**config.mk**
```make
export PLATFORM = ihp-sg13g2
export DESIGN_NAME = dcsk_corr_accum
export DESIGN_NICKNAME = d
export VERILOG_FILES = /design/src/rtl/dcsk_corr_accum.sv
export SDC_FILE = /design/constraint.sdc
export NUM_CORES = 1
export LEC_CHECK = 0
export ABC_AREA = 1
export CAP_MARGIN = 20
export CORE_MARGIN = 20
export CORE_UTILIZATION = 34
export CTS_BUF_LIST = sg13g2_buf_8
export CTS_CLUSTER_DIAMETER = 50
export DETAILED_ROUTE_END_ITERATION = 8
export DONT_BUFFER_PORTS = 1
export PLACE_DENSITY = 0.57
export SETUP_SLACK_MARGIN = 0.3
export SYNTH_ARGS = -nofsm -noshare
export SYNTH_HDL_FRONTEND = slang
export SYNTH_SLANG_ARGS = --single-unit
```
**constraint.sdc**
```tcl
create_clock -name i_clk -period 2.02 [get_ports i_clk]
set_input_delay 0.101 -clock i_clk [delete_from_list [all_inputs] [get_ports i_clk]]
set_output_delay 0.101 -clock i_clk [all_outputs]
set_load 0.02 [all_outputs]
```
**src/rtl/dcsk_corr_accum.sv**
```systemverilog
// rtl/dcsk_corr_accum.sv - DCSK correlation accumulator: sums SPREAD_LEN products per symbol, decides the bit
module dcsk_corr_accum #(
  parameter int WORD_LEN   = 8,
  parameter int SPREAD_LEN = 16
) (
  input  logic                                     i_clk,
  input  logic                                     i_rst,
  input  logic                                     i_valid,
  input  logic [2*WORD_LEN-1:0]                    i_product,
  input  logic                                     i_clear,
  output logic                                     o_valid,
  output logic [2*WORD_LEN+$clog2(SPREAD_LEN)-1:0] o_acc,
  output logic                                     o_bit,
  output logic                                     o_busy,
  output logic [$clog2(SPREAD_LEN)-1:0]            o_sample_cnt
);

  localparam int PROD_W  = 2 * WORD_LEN;
  localparam int CNT_W   = $clog2(SPREAD_LEN);
  localparam int ACC_LEN = PROD_W + CNT_W;
  localparam logic [CNT_W-1:0] LAST_CNT = CNT_W'(SPREAD_LEN - 1);

  typedef enum logic {
    IDLE  = 1'b0,
    ACCUM = 1'b1
  } state_t;

  state_t               state_q, state_d;
  logic [CNT_W-1:0]     cnt_q, cnt_d;
  logic [ACC_LEN-1:0]   sum_q, sum_d;
  logic [ACC_LEN-1:0]   acc_q, acc_d;
  logic                 bit_q, bit_d;
  logic                 valid_q, valid_d;
  logic [ACC_LEN-1:0]   prod_ext;
  logic [ACC_LEN-1:0]   sum_next;

  assign prod_ext = {{(ACC_LEN-PROD_W){i_product[PROD_W-1]}}, i_product};
  // A symbol always starts from zero so a stale partial sum can never leak in.
  assign sum_next = ((state_q == IDLE) ? '0 : sum_q) + prod_ext;

  always_ff @(posedge i_clk) begin
    if (i_rst) begin
      state_q <= IDLE;
      cnt_q   <= '0;
      sum_q   <= '0;
      acc_q   <= '0;
      bit_q   <= 1'b0;
      valid_q <= 1'b0;
    end else begin
      state_q <= state_d;
      cnt_q   <= cnt_d;
      sum_q   <= sum_d;
      acc_q   <= acc_d;
      bit_q   <= bit_d;
      valid_q <= valid_d;
    end
  end

  always_comb begin
    state_d = state_q;
    cnt_d   = cnt_q;
    sum_d   = sum_q;
    acc_d   = acc_q;
    bit_d   = bit_q;
    valid_d = 1'b0;
    if (i_clear) begin
      state_d = IDLE;
      cnt_d   = '0;
      sum_d   = '0;
    end else if (i_valid) begin
      case (state_q)
        IDLE: begin
          state_d = ACCUM;
          cnt_d   = CNT_W'(1);
          sum_d   = sum_next;
        end
        ACCUM: begin
          if (cnt_q == LAST_CNT) begin
            state_d = IDLE;
            cnt_d   = '0;
            sum_d   = '0;
            acc_d   = sum_next;
            bit_d   = ~sum_next[ACC_LEN-1];
            valid_d = 1'b1;
          end else begin
            cnt_d = cnt_q + 1'b1;
            sum_d = sum_next;
          end
        end
        default: begin
          state_d = IDLE;
          cnt_d   = '0;
          sum_d   = '0;
        end
      endcase
    end
  end

  assign o_valid      = valid_q;
  assign o_acc        = acc_q;
  assign o_bit        = bit_q;
  assign o_busy       = (state_q == ACCUM);
  assign o_sample_cnt = cnt_q;

endmodule

```
==> results of run 1 <==
[final cells by class]
| class | instances | area, µm² | share of cell area, % |
|---|---|---|---|
| sequential | 47 | 2300 | 34.4 |
| clock inverter | 7 | 38.1 | 0.569 |
| tie | 47 | 341 | 5.10 |
| clock buffer | 9 | 212 | 3.17 |
| inverter | 48 | 263 | 3.93 |
| multi-input combinational | 261 | 2580 | 38.6 |
| timing repair buffer | 117 | 951 | 14.2 |
[Yosys cell counts (2+ instances only)]
cell type / count / area, µm²
nor2b_1: 6 / 54.4
xnor2_1: 11 / 160
a22oi_1: 2 / 21.7
nor2_1: 16 / 116
inv_1: 48 / 261
a21oi_1: 55 / 499
o21ai_1: 40 / 363
nand2b_1: 11 / 99.8
nor3_1: 11 / 99.8
buf_8: 3 / 70.8
nand3_1: 16 / 145
nand2_2: 26 / 283
a21o_1: 2 / 25.4
dfrbpq_1: 47 / 2300
buf_1: 9 / 65.3
xor2_1: 10 / 145
nand2_1: 49 / 356
[routing by layer]
| layer | GRT usage, % | vias up | wire length (µm) |
|---|---|---|---|
| Metal5 | 0 | - | 0 |
| Metal4 | 0.635 | 0 | 365 |
| Metal3 | 8.59 | 67 | 4510 |
| Metal2 | 15.0 | 1198 | 6550 |
| Metal1 | - | 1519 | - |
[final timing paths]
path / to / slack [ps] / depth (start not counted)
min reg2reg: sum_q[12] / 310 / 2
max reg2reg: sum_q[2] / -210 / 25
min: o_sample_cnt[0] / 70 / 2
max: sum_q[2] / -210 / 25
[what timing repair did]
| item | in CTS | in global routing |
|---|---|---|
| gates cloned | 0 | 0 |
| endpoints found under the setup margin | 11 | 30 |
| pin swaps | 7 | 11 |
| hold buffers | 1 | 0 |
| resized for setup | 8 | 38 |
| setup buffers | 72 | 9 |
| endpoints found under the hold margin | 2 | 0 |
[stage by stage]
| stage | TNS (ps) | instance area (µm²) | hold slack [ps] | worst slack, ps |
|---|---|---|---|---|
| 6_report | -1570 | 6690 | 65.5 | -205 |
| 5_1_grt | -5460 | 6690 | 56.9 | -360 |
| 4_1_cts | 0 | 6460 | 59.6 | 54.5 |
| 3_5_place_dp | 0 | 5620 | 155 | 3.55 |
| 3_3_place_gp | 0 | 5620 | 153 | 32.0 |
| 2_1_floorplan | 0 | 5520 | 151 | 122 |
[cell families (layout without fill, tap and decap cells)]
| kind of cell | count (synthesis) | after routing | share of synthesized area (%) |
|---|---|---|---|
| flip-flops | 47 | 47 | 44.5 |
| AND/OR/NAND/NOR | 139 | 139 | 23.2 |
| XOR/XNOR | 21 | 21 | 5.89 |
| AO/OA/AOI/OAI | 101 | 101 | 18.1 |
| buffers and inverters | 62 | 181 | 8.13 |
| other | 1 | 47 | 0.140 |
[registers in the layout, summed over array words and instances (netlist names)]
name	count
o_acc	20
o_bit	1
o_busy	1
o_sample_cnt	4
o_valid	1
sum_q	20
[power by group]
group	internal (mW)	switching [mW]
combinational	0.0503	0.0928
clock	0.338	0.256
sequential	1.28	0.00707
[worst max-delay path: stages (launching register included)]
cell	delay, ps
dfrbpq_2	220
nand3_1	110
o21ai_1	120
buf_1	90
buf_1	70
buf_1	70
buf_1	70
buf_1	60
buf_2	70
buf_2	70
buf_2	80
buf_2	70
buf_2	60
buf_2	70
buf_2	70
buf_2	70
buf_1	60
buf_1	70
buf_1	70
buf_1	60
buf_1	70
buf_1	70
buf_1	80
xor2_1	120
nand2_1	60
a21oi_1	70
==> flow_summary.json, run 1 <==
{
  "holdCritStartpoint": "i_valid",
  "tap_cells": 0,
  "ant_nets": 0,
  "synth_ff_type": "dfrbpq_1",
  "io_pins": 47,
  "dieArea_um2": 26700,
  "die_x_um": 163,
  "clock_latency_ps": 180,
  "drt-initial-drc-count": 160,
  "layout.cells.non_filler": 536,
  "r2r_start": "o_busy",
  "place.gp.congestion": 0.474,
  "layout_setup_ws_ps": -205,
  "first_pass_iters": 4,
  "num-fill-cells": 898,
  "yosys_warnings": 1,
  "end_kind": "flip-flop",
  "max_clock_freq_mhz": 449,
  "worst_clock_skew_ps": 4.01,
  "hold_path.class": "primary input to flip-flop",
  "antenna_found_initial": 0,
  "crit_fanout": 5,
  "rsz0062_at_grt": "yes",
  "grt_pass1_wl_mm": 17.4,
  "drv_fanout": 0,
  "p_leak_nw": 507,
  "grt_start_max_net_pins": 10,
  "syn-instance-count": 371,
  "numCtsBuffers": 9,
  "drt_wl_total_mm": 11.4,
  "cts_tree": "done",
  "initial_core_util_pct": 35.9,
  "clock_sinks": 47,
  "die_h_um": 163,
  "final_cell_mix": "buf_1, inv_1, tiehi",
  "io_buffers": 0,
  "grtUsageTotal_pct": 5.84,
  "hold_viol_final": 0,
  "clkTransAtPathRegs_ps": 30,
  "wl_per_cell_um": 21.3,
  "setup_viol": 18,
  "syn-cell-area_um2": 5170,
  "crit_arrival_ps": 2270,
  "placedCellCount": 438,
  "cts_root_buffer": "buf_8",
  "diodes": 0,
  "core_region_area_um2": 14400,
  "synth_cell_type_count": 26,
  "final_util_pct": 46.5,
  "crit_path_start_kind": "flip-flop",
  "area_growth_syn_to_layout_pct": 29.3,
  "synth-seq-cells": 47,
  "nets": 551,
  "fin_crit_ps": 2230,
  "power.density_nw_per_um2": 302,
  "layout_commonest_cell": "buf_1",
  "ys_seq_area_share_pct": 44.5,
  "drv_slew": 0,
  "drcViolationCount": 0,
  "vias_per_cell": 5.19,
  "post-route-period-util_pct": 110,
  "vias": 2784,
  "critPathRequiredTime_ps": 2070,
  "cts.path.max_buffers": 2,
  "cp-startpoint": "o_busy",
  "violations": "negative setup slack",
  "status": "finished, violations left",
  "layout-drive-gt1-share_pct": 16.4,
  "ir_drop_mv": 3.92,
  "path_class": "flip-flop to flip-flop",
  "relSlewSlack_pct": 90.6,
  "grt_overflow_total": 0,
  "rows": 31,
  "hpwl_mm": 7.87,
  "h-tree-depth": 3,
  "p_total_mw": 2.02,
  "grt_pass1_vias": 2776,
  "syn_avg_cell_area_um2": 13.9,
  "worstMarginPinSlew_ps": 235,
  "cap_violations": 0
}
Power figures use the tool's default switching activity.
==> run 2, diff against run 1 <==
--- a/config.mk
+++ b/config.mk
@@ -7,13 +7,15 @@
 export LEC_CHECK = 0
 export ABC_AREA = 1
 export CAP_MARGIN = 20
+export CELL_PAD_IN_SITES_DETAIL_PLACEMENT = 0
+export CELL_PAD_IN_SITES_GLOBAL_PLACEMENT = 2
 export CORE_MARGIN = 20
 export CORE_UTILIZATION = 34
 export CTS_BUF_LIST = sg13g2_buf_8
 export CTS_CLUSTER_DIAMETER = 50
 export DETAILED_ROUTE_END_ITERATION = 8
 export DONT_BUFFER_PORTS = 1
-export PLACE_DENSITY = 0.57
+export PLACE_DENSITY = 0.8
 export SETUP_SLACK_MARGIN = 0.3
 export SYNTH_ARGS = -nofsm -noshare
 export SYNTH_HDL_FRONTEND = slang
==> run 2 against run 1 <==
  * The flow still finishes with violations (negative setup slack)
  * Clock skew barely moved
  * Critical endpoint unchanged
  * Highest routed layer unchanged
  * Worst hold slack improved by 4.1 ps
  * Critical path type unchanged
  * Largest power group unchanged
  * Sequential power barely moved
  * Core utilization fell by 0.50 points
==> flow_summary.json, run 2 (synthesis results as in run 1) <==
{
  "critPathRequiredTime_ps": 2070,
  "end_kind": "flip-flop",
  "rows": 31,
  "h-tree-depth": 3,
  "drt_wl_total_mm": 10.9,
  "post-route-period-util_pct": 109,
  "layout_commonest_cell": "buf_1",
  "hpwl_mm": 7.97,
  "crit_arrival_ps": 2250,
  "io_pins": 47,
  "clock_sinks": 47,
  "initial_core_util_pct": 35.9,
  "multi_input_area_um2": 2560,
  "layout_setup_ws_ps": -181,
  "clkTransAtPathRegs_ps": 30,
  "wl_per_cell_um": 20.6,
  "critical_path.top_delay_family": "buffers and inverters",
  "nets": 546,
  "regArea_um2": 2300,
  "worstMarginPinSlew_ps": 247,
  "relSlewSlack_pct": 90.1,
  "grt_pass1_wl_mm": 16.9,
  "grtUsageTotal_pct": 5.69,
  "crit_buf_inv": 20,
  "r2r_cells": 25,
  "rsz0062_at_grt": "yes",
  "core_region_area_um2": 14400,
  "cts_tree": "done",
  "whs_path_depth": 2,
  "max_clock_freq_mhz": 454,
  "p_total_mw": 2.02,
  "power.density_nw_per_um2": 306,
  "tap_cells": 0,
  "drv_fanout": 0,
  "antenna_found_initial": 0,
  "grt_pass1_vias": 2737,
  "cpMostUsedCell": "buf_1",
  "cts.path.max_buffers": 2,
  "die_h_um": 163,
  "drt-initial-drc-count": 90,
  "violations": "negative setup slack",
  "cts_root_buffer": "buf_8",
  "crit_path_start_kind": "flip-flop",
  "grt_start_max_net_pins": 10,
  "hold_path.class": "primary input to flip-flop",
  "place.gp.congestion": 0.471,
  "worst_clock_skew_ps": 4.22,
  "ant_nets": 0,
  "hold_viol_final": 0,
  "area_growth_syn_to_layout_pct": 27.9,
  "diodes": 0,
  "path_class": "flip-flop to flip-flop",
  "num-fill-cells": 914,
  "drv_slew": 0,
  "p_leak_nw": 510,
  "grt_overflow_total": 0,
  "ir_drop_mv": 6.56,
  "vias_per_cell": 5.10,
  "die_x_um": 163,
  "final_cell_mix": "buf_1, inv_1, tiehi",
  "final_util_pct": 46.0,
  "setup_viol": 14,
  "clock_latency_ps": 180,
  "numCtsBuffers": 9,
  "io_buffers": 0,
  "status": "finished, violations left",
  "cap_violations": 0,
  "crit_fanout": 6,
  "crit_cells": 25,
  "slowest_delay_ps": 210,
  "drcViolationCount": 0,
  "layout-drive-gt1-share_pct": 14.9,
  "fin_crit_ps": 2200,
  "first_pass_iters": 4,
  "dieArea_um2": 26700,
  "vias": 2709,
  "slowest_stage": "dfrbpq_2"
}
## run 2: cell count changes in the layout (fill, tap and decap cells not counted), sizes merged
cell / delta
buf: -5
## run 2: cell type report
cell class / count / share of cell area, %
Multi-Input combinational cell: 261 / 38.7
Sequential cell: 47 / 34.8
Timing Repair Buffer: 112 / 13.6
Tie cell: 47 / 5.15
Inverter: 48 / 4.00
Clock buffer: 9 / 3.21
Clock inverter: 7 / 0.575
## run 2: worst paths after layout
check | startpoint | endpoint | slack (ps)
setup reg to reg | o_busy | sum_q[2] | -180
setup / recovery | o_busy | sum_q[2] | -180
hold reg to reg | sum_q[8] | sum_q[8] | 300
hold / removal | i_valid | o_sample_cnt[3] | 70
## run 2: worst register-to-register path, stage delays in order, from the launching register on
cell and delay [ps]:
dfrbpq_2 210, nand3_1 130, o21ai_1 160, buf_1 100
buf_1 60, buf_1 60, buf_1 60, buf_1 70
buf_1 60, buf_1 60, buf_1 60, buf_1 70
buf_1 70, buf_1 60, buf_1 70, buf_1 70
buf_1 60, buf_1 70, buf_1 60, buf_1 60
buf_1 60, buf_1 60, buf_1 70, xor2_1 120
nand2_1 70, a21oi_1 60
## run 2: what timing repair did
action,in CTS,in global routing
endpoints found under the hold margin,2,0
pin swaps,6,10
hold buffers,1,0
gates resized for setup,11,22
setup endpoints to repair,13,31
setup buffers,49,28
## run 2: where the power goes
| group | internal, mW | switching [mW] | total, mW |
|---|---|---|---|
| sequential | 1.28 | 0.00695 | 1.28 |
| combinational | 0.0477 | 0.0906 | 0.138 |
| clock | 0.339 | 0.262 | 0.601 |
| total | 1.66 | 0.360 | 2.02 |
## run 2: per-stage QoR
step	cell area (µm²)	setup WS, ps	TNS [ps]	hold slack, ps	cells
finish	6620	-181	-786	69.6	531
detailed placement	5650	-50.3	-172	156	437
global route	6620	-417	-6090	57.4	531
global placement	5650	-13.2	-42.5	154	437
floorplan	5520	122	0	151	417
CTS	6330	13.4	0	63.5	503
## run 2: layer usage
| metal | global-route usage [%] | up-vias | wire [µm] |
|---|---|---|---|
| Metal5 | 0 | - | 0 |
| Metal4 | 0.0687 | 0 | 186 |
| Metal3 | 9.14 | 32 | 4680 |
| Metal2 | 14.1 | 1163 | 6080 |
| Metal1 | - | 1514 | - |
